File: src/rtl/rv32_fetch_pkg.sv
// Shared types and constants for the RV32IM instruction-fetch stage.
package rv32_fetch_pkg;

   localparam int XLEN = 32;
   localparam logic [XLEN-1:0] NOP_INSTR = 32'h0000_0013;

   typedef enum logic {
      FETCH,
      FLUSH
   } fetch_state_t;

endpackage

File: src/rtl/if_fetch_fifo.sv
// Small fetch buffer of {pc, instr} pairs; head is visible combinationally.
module if_fetch_fifo
   import rv32_fetch_pkg::*;
#(
   parameter int DEPTH = 2,
   localparam int AW = $clog2(DEPTH),
   localparam int CW = AW + 1
) (
   input  logic            clk,
   input  logic            rst,
   input  logic            push,
   input  logic            pop,
   input  logic            clear,
   input  logic [XLEN-1:0] push_pc,
   input  logic [XLEN-1:0] push_instr,
   output logic [XLEN-1:0] head_pc,
   output logic [XLEN-1:0] head_instr,
   output logic [CW-1:0]   count,
   output logic            empty,
   output logic            full
);

   logic [XLEN-1:0] pc_mem    [DEPTH];
   logic [XLEN-1:0] instr_mem [DEPTH];
   logic [AW-1:0]   rd_ptr;
   logic [AW-1:0]   wr_ptr;
   logic            do_push;
   logic            do_pop;

   assign empty      = (count == '0);
   assign full       = (count == CW'(DEPTH));
   assign do_push    = push && !full;
   assign do_pop     = pop && !empty;
   assign head_pc    = pc_mem[rd_ptr];
   assign head_instr = instr_mem[rd_ptr];

   always_ff @(posedge clk) begin
      if (do_push) begin
         pc_mem[wr_ptr]    <= push_pc;
         instr_mem[wr_ptr] <= push_instr;
      end
   end

   // DEPTH is a power of two, so the pointers wrap on their own.
   always_ff @(posedge clk or posedge rst) begin
      if (rst) begin
         rd_ptr <= '0;
         wr_ptr <= '0;
         count  <= '0;
      end else if (clear) begin
         rd_ptr <= '0;
         wr_ptr <= '0;
         count  <= '0;
      end else begin
         if (do_push) wr_ptr <= wr_ptr + AW'(1);
         if (do_pop)  rd_ptr <= rd_ptr + AW'(1);
         count <= count + CW'(do_push) - CW'(do_pop);
      end
   end

endmodule

File: src/rtl/if_fetch_ctrl.sv
// IF-stage fetch controller: owns the fetch PC, runs the READ/BUSYWAIT
// handshake, buffers returned words and squashes them on redirect.
module if_fetch_ctrl
   import rv32_fetch_pkg::*;
#(
   parameter logic [XLEN-1:0] RESET_PC   = 32'h0000_0000,
   parameter int              FIFO_DEPTH = 2
) (
   input  logic            CLK,
   input  logic            RESET,
   input  logic            STALL,
   input  logic            REDIRECT,
   input  logic [XLEN-1:0] REDIRECT_PC,
   output logic            MEM_READ,
   output logic [XLEN-1:0] MEM_ADDRESS,
   input  logic            MEM_BUSYWAIT,
   input  logic [XLEN-1:0] MEM_READDATA,
   output logic            IF_VALID,
   output logic [XLEN-1:0] IF_INSTR,
   output logic [XLEN-1:0] IF_PC
);

   localparam int CW = $clog2(FIFO_DEPTH) + 1;
   localparam logic [CW-1:0] DEPTH_C = CW'(FIFO_DEPTH);

   fetch_state_t    state;
   logic [XLEN-1:0] fetch_pc;
   logic [XLEN-1:0] saved_target;
   logic [XLEN-1:0] target;
   logic            mem_read_q;
   logic            completion;
   logic            push;
   logic            pop;
   logic [XLEN-1:0] head_pc;
   logic [XLEN-1:0] head_instr;
   logic [CW-1:0]   fifo_count;
   logic [CW-1:0]   count_next;
   logic            fifo_empty;
   logic            fifo_full;

   assign target     = {REDIRECT_PC[XLEN-1:2], 2'b00};
   assign completion = mem_read_q && !MEM_BUSYWAIT;
   assign push       = completion && (state == FETCH) && !REDIRECT && !fifo_full;
   assign pop        = !fifo_empty && !STALL && !REDIRECT;
   assign count_next = REDIRECT ? '0 : fifo_count + CW'(push) - CW'(pop);

   assign MEM_READ    = mem_read_q;
   assign MEM_ADDRESS = fetch_pc;
   assign IF_VALID    = !fifo_empty;
   assign IF_INSTR    = fifo_empty ? NOP_INSTR : head_instr;
   assign IF_PC       = fifo_empty ? '0 : head_pc;

   if_fetch_fifo #(
      .DEPTH(FIFO_DEPTH)
   ) u_fifo (
      .clk       (CLK),
      .rst       (RESET),
      .push      (push),
      .pop       (pop),
      .clear     (REDIRECT),
      .push_pc   (fetch_pc),
      .push_instr(MEM_READDATA),
      .head_pc   (head_pc),
      .head_instr(head_instr),
      .count     (fifo_count),
      .empty     (fifo_empty),
      .full      (fifo_full)
   );

   // A busy request is never withdrawn: a redirect arriving mid-request parks
   // its target and lets FLUSH swallow the stale word before refetching.
   always_ff @(posedge CLK or posedge RESET) begin
      if (RESET) begin
         state        <= FETCH;
         fetch_pc     <= RESET_PC;
         saved_target <= '0;
         mem_read_q   <= 1'b0;
      end else if (REDIRECT) begin
         mem_read_q <= 1'b1;
         if (mem_read_q && MEM_BUSYWAIT) begin
            state        <= FLUSH;
            saved_target <= target;
         end else begin
            state    <= FETCH;
            fetch_pc <= target;
         end
      end else if (state == FLUSH) begin
         if (completion) begin
            state    <= FETCH;
            fetch_pc <= saved_target;
         end
      end else begin
         if (completion) fetch_pc <= fetch_pc + 32'd4;
         mem_read_q <= (count_next < DEPTH_C);
      end
   end

endmodule

File: config.mk
export PLATFORM = ihp-sg13g2
export DESIGN_NAME = if_fetch_ctrl
export DESIGN_NICKNAME = d
export VERILOG_FILES = /design/src/rtl/rv32_fetch_pkg.sv /design/src/rtl/if_fetch_fifo.sv /design/src/rtl/if_fetch_ctrl.sv
export SDC_FILE = /design/constraint.sdc
export NUM_CORES = 1
export LEC_CHECK = 0
export CORE_MARGIN = 24
export CORE_UTILIZATION = 45
export CTS_CLUSTER_DIAMETER = 150
export CTS_CLUSTER_SIZE = 8
export DETAILED_ROUTE_END_ITERATION = 6
export DONT_BUFFER_PORTS = 1
export PLACE_DENSITY = 0.62
export SETUP_SLACK_MARGIN = 0.4
export SLEW_MARGIN = 20
export SYNTH_ARGS = -nofsm -noshare
export SYNTH_HDL_FRONTEND = slang
export SYNTH_SLANG_ARGS = --single-unit
export TNS_END_PERCENT = 30
File: constraint.sdc
create_clock -name CLK -period 1.3 [get_ports CLK]
set_input_delay 0 -clock CLK [delete_from_list [all_inputs] [get_ports CLK]]
set_output_delay 0 -clock CLK [all_outputs]
set_load 0.01 [all_outputs]
==> results.json, run 1 <==
{
  "status": "complete, but fails checks",
  "violations": "hold timing, fanout limit",
  "path_clk_slew_ns": 0.03,
  "endpoint_kind": "flop",
  "wl_metal3_um": 16400,
  "worstMarginPinSlew_ns": 0.350,
  "finalHoldViolations": 1,
  "cts_tree": "done",
  "final_cells": 1275,
  "drtPass1Iterations": 4,
  "p_sw_w": 0.00353,
  "clk_latency_ns": 0.38,
  "rsz0062_at_grt": "yes",
  "rows": 51,
  "gp_congestion": 0.508,
  "final_common_cell": "dfrbpq_1",
  "layout_common_cells": "dfrbpq_1 (182), mux2_1 (155), tiehi (124)",
  "port_buffers": 0,
  "crit_path_start_kind": "flop",
  "drive_above_1_share_pct": 21.1,
  "intPower_w": 0.0151,
  "fin_ws_ns": 0.0185,
  "grt_pass1_wl_um": 54500,
  "hp-start": "REDIRECT",
  "tapCellCount": 0,
  "metal2_length_um": 19900,
  "placedCellCount": 1091,
  "drv_fanout": 2,
  "antenna_left": 0,
  "io_pins": 167,
  "layout_min_cycle_time_ns": 1.28,
  "worst_r2r_startpoint": "MEM_ADDRESS[9]$_DFFE_PP0P_",
  "power.share.clock_pct": 29.4,
  "holdPathStages": 4,
  "skew_ns": 0.0184,
  "drtIter0Drc": 410,
  "r2r_end": "MEM_ADDRESS[18]$_DFFE_PP0P_",
  "powerDensity_nw_per_um2": 755,
  "die_h_um": 244,
  "grt.overflow.total": 0,
  "dieArea_um2": 59600,
  "maxCapViolCount": 0,
  "fmax_mhz": 780,
  "dp_slack_ns": -0.0162,
  "hpwl_um": 26700,
  "synth_warnings": 1,
  "reg2reg_depth": 6,
  "rrSetupSlack_ns": 0.02,
  "ys_seq_elements": 190,
  "p_comb_share_pct": 14.4,
  "worstPathRequired_ns": 1.55,
  "grt_max_degree": 59,
  "vdd_drop_max_mv": 24.6,
  "track_usage_pct": 8.04,
  "relSlewSlack_pct": 86.0,
  "syn_avg_cell_area_um2": 18.9,
  "place_area_um2": 18700,
  "die_w_um": 244,
  "design.core.area_um2": 37800,
  "diodes": 0,
  "stdcell_area_um2": 24700,
  "routed_wl_um": 37400,
  "setup_violations": 0,
  "seqPwrFrac_pct": 56.2,
  "antenna_found_initial": 0,
  "syn_area_um2": 17300,
  "seq_area_frac_synth_pct": 53.8,
  "start_util_pct": 45.9,
  "crit_start": "MEM_ADDRESS[9]$_DFFE_PP0P_",
  "cp_max_fo": 4,
  "ys_types": 31,
  "swShare_pct": 18.9,
  "hold_slack_ns": -0.0254,
  "p_leak_nw": 1070,
  "clk_root_buffer_cell": "buf_8",
  "arrival_ns": 1.53,
  "grt_pass1_vias": 7565,
  "numCtsBuffers": 49,
  "synth_cells": 914,
  "drc": 0,
  "num-fill-cells": 1694,
  "slew_violations": 0,
  "finalCritPeriodShare_pct": 98.6,
  "syn2layout_area_growth_pct": 42.9,
  "avgRoutedWirePerCell_um": 29.3,
  "viasPerCell": 5.77,
  "holdPathEnd": "MEM_ADDRESS[18]$_DFFE_PP0P_",
  "utilization_pct": 65.5,
  "clock_sinks": 190,
  "fin_nets": 1344,
  "cts_max_path_buffers": 3,
  "hold_path_class": "input pin to flop",
  "wl_metal4_um": 1030,
  "h-tree-depth": 5,
  "vias": 7351,
  "path_class": "flop to flop"
}
==> through the flow <==
stage	power (W)	setup TNS [ns]
2_1_floorplan	0.0120	-0.0580
3_3_place_gp	0.0125	0
3_5_place_dp	0.0125	-0.0162
4_1_cts	0.0184	0
5_1_grt	0.0194	-0.00818
6_report	0.0187	0
==> critical path, stage by stage (launching register included) <==
cell      delay [ns]
dfrbpq_2        0.19
buf_2           0.09
nand2_1         0.14
nor4_2          0.23
nand4_1         0.23
and3_1          0.15
or3_1           0.14
==> power groups by stage <==
stage	clock, W	combinational, W	sequential [W]
finish	0.00550	0.00269	0.0105
global route	0.00586	0.00294	0.0106
CTS	0.00557	0.00239	0.0105
detailed placement	0	0.00198	0.0105
global placement	0	0.00195	0.0105
floorplan	0	0.00161	0.0104
==> registers in the layout, summed over array words and instances (netlist names) <==
| register | cells |
|---|---|
| saved_target | 30 |
| u_fifo.pc_mem | 60 |
| state | 1 |
| u_fifo.count | 2 |
| u_fifo.instr_mem | 64 |
| u_fifo.rd_ptr | 1 |
| MEM_READ | 1 |
| u_fifo.wr_ptr | 1 |
| MEM_ADDRESS | 30 |
==> cell type report <==
cell class                      instances  area [um2]  share of cell area (%)
Timing Repair Buffer                  285        5410                    21.9
Tie cell                              128         929                    3.76
Clock inverter                          2        10.9                  0.0440
Sequential cell                       190        9320                    37.7
Inverter                               14        85.3                   0.345
Multi-Input combinational cell        607        7470                    30.2
Clock buffer                           49        1500                    6.08
==> metal layers <==
metal | vias up | track usage (%) | share of wire (%)
Metal5 | - | 0 | 0.016
Metal4 | 2 | 0.257 | 2.8
Metal3 | 149 | 13.0 | 44
Metal2 | 3282 | 19.6 | 53
Metal1 | 3918 | - | -
==> synthesized netlist by cell type, drive strengths merged <==
library cell | number | area (um2)
buf | 101 | 905
or4 | 1 | 14.5
tielo | 1 | 7.26
inv | 14 | 76.2
nor2 | 37 | 269
a21oi | 81 | 735
nand4 | 12 | 131
o21ai | 49 | 445
nand3 | 21 | 191
and2 | 11 | 99.8
xnor2 | 2 | 29.0
nand3b | 2 | 25.4
nand2 | 78 | 566
dfrbpq | 190 | 9310
nor3 | 7 | 63.5
mux2 | 155 | 2810
a221oi | 18 | 261
and4 | 2 | 29.0
a21o | 3 | 38.1
and3 | 12 | 152
a22oi | 12 | 130
tiehi | 1 | 7.26
or2 | 3 | 27.2
nor2b | 18 | 163
nand2b | 68 | 617
or3 | 4 | 50.8
nor4 | 11 | 163
==> kinds of logic (layout without fill, tap and decap cells) <==
| family | count (synthesis) | count (layout) | share of synthesized area, % |
|---|---|---|---|
| and+or+nand+nor | 287 | 287 | 14.8 |
| DFF | 190 | 190 | 53.8 |
| AOI/OAI and AO/OA | 163 | 163 | 9.29 |
| muxes | 155 | 155 | 16.2 |
| buffers and inverters | 115 | 350 | 5.67 |
| other | 2 | 128 | 0.0838 |
| xor gates and xnor gates | 2 | 2 | 0.168 |
==> worst max-delay path by stage <==
stage | endpoint | slack (ns) | cells past startpoint
2_1_floorplan | MEM_ADDRESS[30]$_DFFE_PP0P_ | -0.02 | 7
3_3_place_gp | MEM_ADDRESS[15]$_DFFE_PP0P_ | 0.04 | 7
3_5_place_dp | MEM_ADDRESS[24]$_DFFE_PP0P_ | -0.02 | 7
4_1_cts | MEM_ADDRESS[24]$_DFFE_PP0P_ | 0.07 | 7
5_1_grt | MEM_ADDRESS[20]$_DFFE_PP0P_ | -0.008 | 7
6_report | MEM_ADDRESS[18]$_DFFE_PP0P_ | 0.02 | 6
==> repair_timing <==
item	in CTS	in global routing
pin swaps	54	70
setup endpoints to repair	252	253
endpoints found under the hold margin	141	33
setup buffers	28	35
hold buffers	66	4
resized for setup	164	168
No activity file was read; power rests on OpenSTA's default activity.
==> run 2, diff against run 1 <==
==> constraint.sdc (replaced) <==
create_clock -name CLK -period 1.05 [get_ports CLK]
set_input_delay 0 -clock CLK [delete_from_list [all_inputs] [get_ports CLK]]
set_output_delay 0 -clock CLK [all_outputs]
set_load 0.01 [all_outputs]
==> results.json, run 2 (synthesis results as in run 1) <==
{
  "arrival_ns": 1.53,
  "diodes": 0,
  "syn2layout_area_growth_pct": 42.1,
  "grt_pass1_vias": 7738,
  "antenna_left": 0,
  "h-tree-depth": 5,
  "p_sw_w": 0.00439,
  "tapCellCount": 0,
  "skew_ns": 0.00560,
  "die_h_um": 244,
  "routed_wl_um": 37700,
  "design.core.area_um2": 37800,
  "crit_path_top_delay_cell": "nor4_2",
  "fin_ws_ns": -0.219,
  "worstPathRequired_ns": 1.31,
  "drtIter0Drc": 306,
  "status": "complete, but fails checks",
  "crit_path_start_kind": "flop",
  "swShare_pct": 18.8,
  "numCtsBuffers": 49,
  "final_cells": 1295,
  "worstPathCellList": "nand4_1, nor4_2, buf_2, buf_2, buf_1, a21oi_2, o21ai_1, o21ai_1",
  "p_leak_nw": 1070,
  "drc": 0,
  "hpwl_um": 27300,
  "avgRoutedWirePerCell_um": 29.1,
  "power.share.clock_pct": 29.4,
  "reg_top3": "u_fifo.instr_mem: 64 flops, u_fifo.pc_mem: 60 flops",
  "metal2_length_um": 20100,
  "path_clk_slew_ns": 0.03,
  "clk_latency_ns": 0.37,
  "slew_violations": 0,
  "rsz0062_at_grt": "yes",
  "fin_nets": 1360,
  "finalCritPeriodShare_pct": 121,
  "grt.overflow.total": 0,
  "grt_max_degree": 59,
  "dieArea_um2": 59600,
  "drv_fanout": 2,
  "largest_reg_flops": 64,
  "io_pins": 167,
  "relSlewSlack_pct": 90.5,
  "violations": "hold timing, fanout limit, setup timing",
  "worstMarginPinSlew_ns": 0.238,
  "rows": 51,
  "cts_tree": "done",
  "drtPass1Iterations": 4,
  "finalHoldViolations": 20,
  "powerDensity_nw_per_um2": 948,
  "hold_slack_ns": -0.189,
  "viasPerCell": 5.74,
  "layout_common_cells": "dfrbpq_1 (165), mux2_1 (155), tiehi (124)",
  "clock_sinks": 190,
  "placedCellCount": 1125,
  "hold_path_class": "input pin to flop",
  "antenna_found_initial": 0,
  "layout_min_cycle_time_ns": 1.27,
  "clk_root_buffer_cell": "buf_8",
  "largest_register": "u_fifo.instr_mem",
  "vias": 7438,
  "total_power_w": 0.0233,
  "path_class": "flop to flop",
  "final_common_cell": "dfrbpq_1",
  "cp_max_fo": 5,
  "setup_tns_ns": -12.35,
  "port_buffers": 0,
  "drive_above_1_share_pct": 24.1,
  "maxCapViolCount": 0,
  "endpoint_kind": "flop",
  "track_usage_pct": 8.32,
  "gp_congestion": 0.513,
  "wl_metal3_um": 17300,
  "cts_max_path_buffers": 3,
  "fmax_mhz": 788,
  "die_w_um": 244,
  "vdd_drop_max_mv": 18.4,
  "start_util_pct": 45.9,
  "critPathMaxStageDelay_ns": 0.23,
  "setup_violations": 194,
  "p_comb_share_pct": 14.7,
  "seqPwrFrac_pct": 55.8,
  "grt_pass1_wl_um": 56400,
  "cp_num_buf_inv": 3,
  "wl_metal4_um": 296,
  "intPower_w": 0.0189,
  "crit_family": "simple AND/OR/NAND/NOR gates"
}
==> run 2: cell count changes in the layout (fill, tap and decap cells not counted), moves of 14 or more <==
cell,delta
dfrbpq_2,+17
buf_4,+14
dfrbpq_1,-17
buf_16,-19
buf_8,+19
buf_2,+14
==> run 2: through the flow <==
stage / setup WS, ns / utilization (%) / instance area [um2] / hold slack [ns]
floorplan: -0.191 / - / 18500 / 0.129
global placement: -0.180 / 51.0 / 19200 / 0.0954
detailed placement: -0.187 / 51.0 / 19200 / 0.0923
CTS: -0.180 / 63.1 / 23800 / -0.303
global route: -0.313 / 65.2 / 24600 / -0.214
finish: -0.219 / 65.2 / 24600 / -0.189
==> run 2: path summary, 6_finish.rpt <==
kind                                              start                      endpoint  slack, ns  cells after the start
max                         MEM_ADDRESS[14]$_DFFE_PP0P_   MEM_ADDRESS[22]$_DFFE_PP0P_      -0.22                      8
min                                            REDIRECT     u_fifo.count[0]$_DFF_PP0_      -0.19                      2
max reg2reg                 MEM_ADDRESS[14]$_DFFE_PP0P_   MEM_ADDRESS[22]$_DFFE_PP0P_      -0.22                      8
min reg2reg                saved_target[18]$_DFFE_PP0P_  saved_target[18]$_DFFE_PP0P_       0.31                      1
max in group asynchronous                         RESET   MEM_ADDRESS[27]$_DFFE_PP0P_       0.46                      4
min in group asynchronous                         RESET  saved_target[31]$_DFFE_PP0P_       0.20                      2
==> run 2: power groups by stage <==
stage               logic [W]  registers, W  clock network (W)
detailed placement    0.00257        0.0131                  0
CTS                   0.00323        0.0130            0.00696
floorplan             0.00206        0.0129                  0
global route          0.00374        0.0132            0.00728
global placement      0.00252        0.0130                  0
finish                0.00344        0.0130            0.00687
==> run 2: timing repair <==
action | in CTS | in global routing
hold buffers | 65 | 2
pin swaps | 53 | 30
gates resized for setup | 243 | 65
endpoints found under the setup margin | 284 | 283
endpoints found under the hold margin | 147 | 36
setup buffers | 25 | 23
==> run 2: metal layers <==
layer	GRT usage [%]	part of all wire (%)
Metal5	0	0
Metal4	0	0.78
Metal3	13.8	46
Metal2	20.1	53
==> run 2: area by class of cell <==
class / instances / area [um2]
fillers: 1691 / 13200
flip-flops and latches: 190 / 9350
multi-input cells: 607 / 7460
repair buffers: 301 / 5210
clock buffers: 53 / 1530
tie cells: 128 / 929
inverters: 14 / 96.2
clock inverters: 2 / 10.9
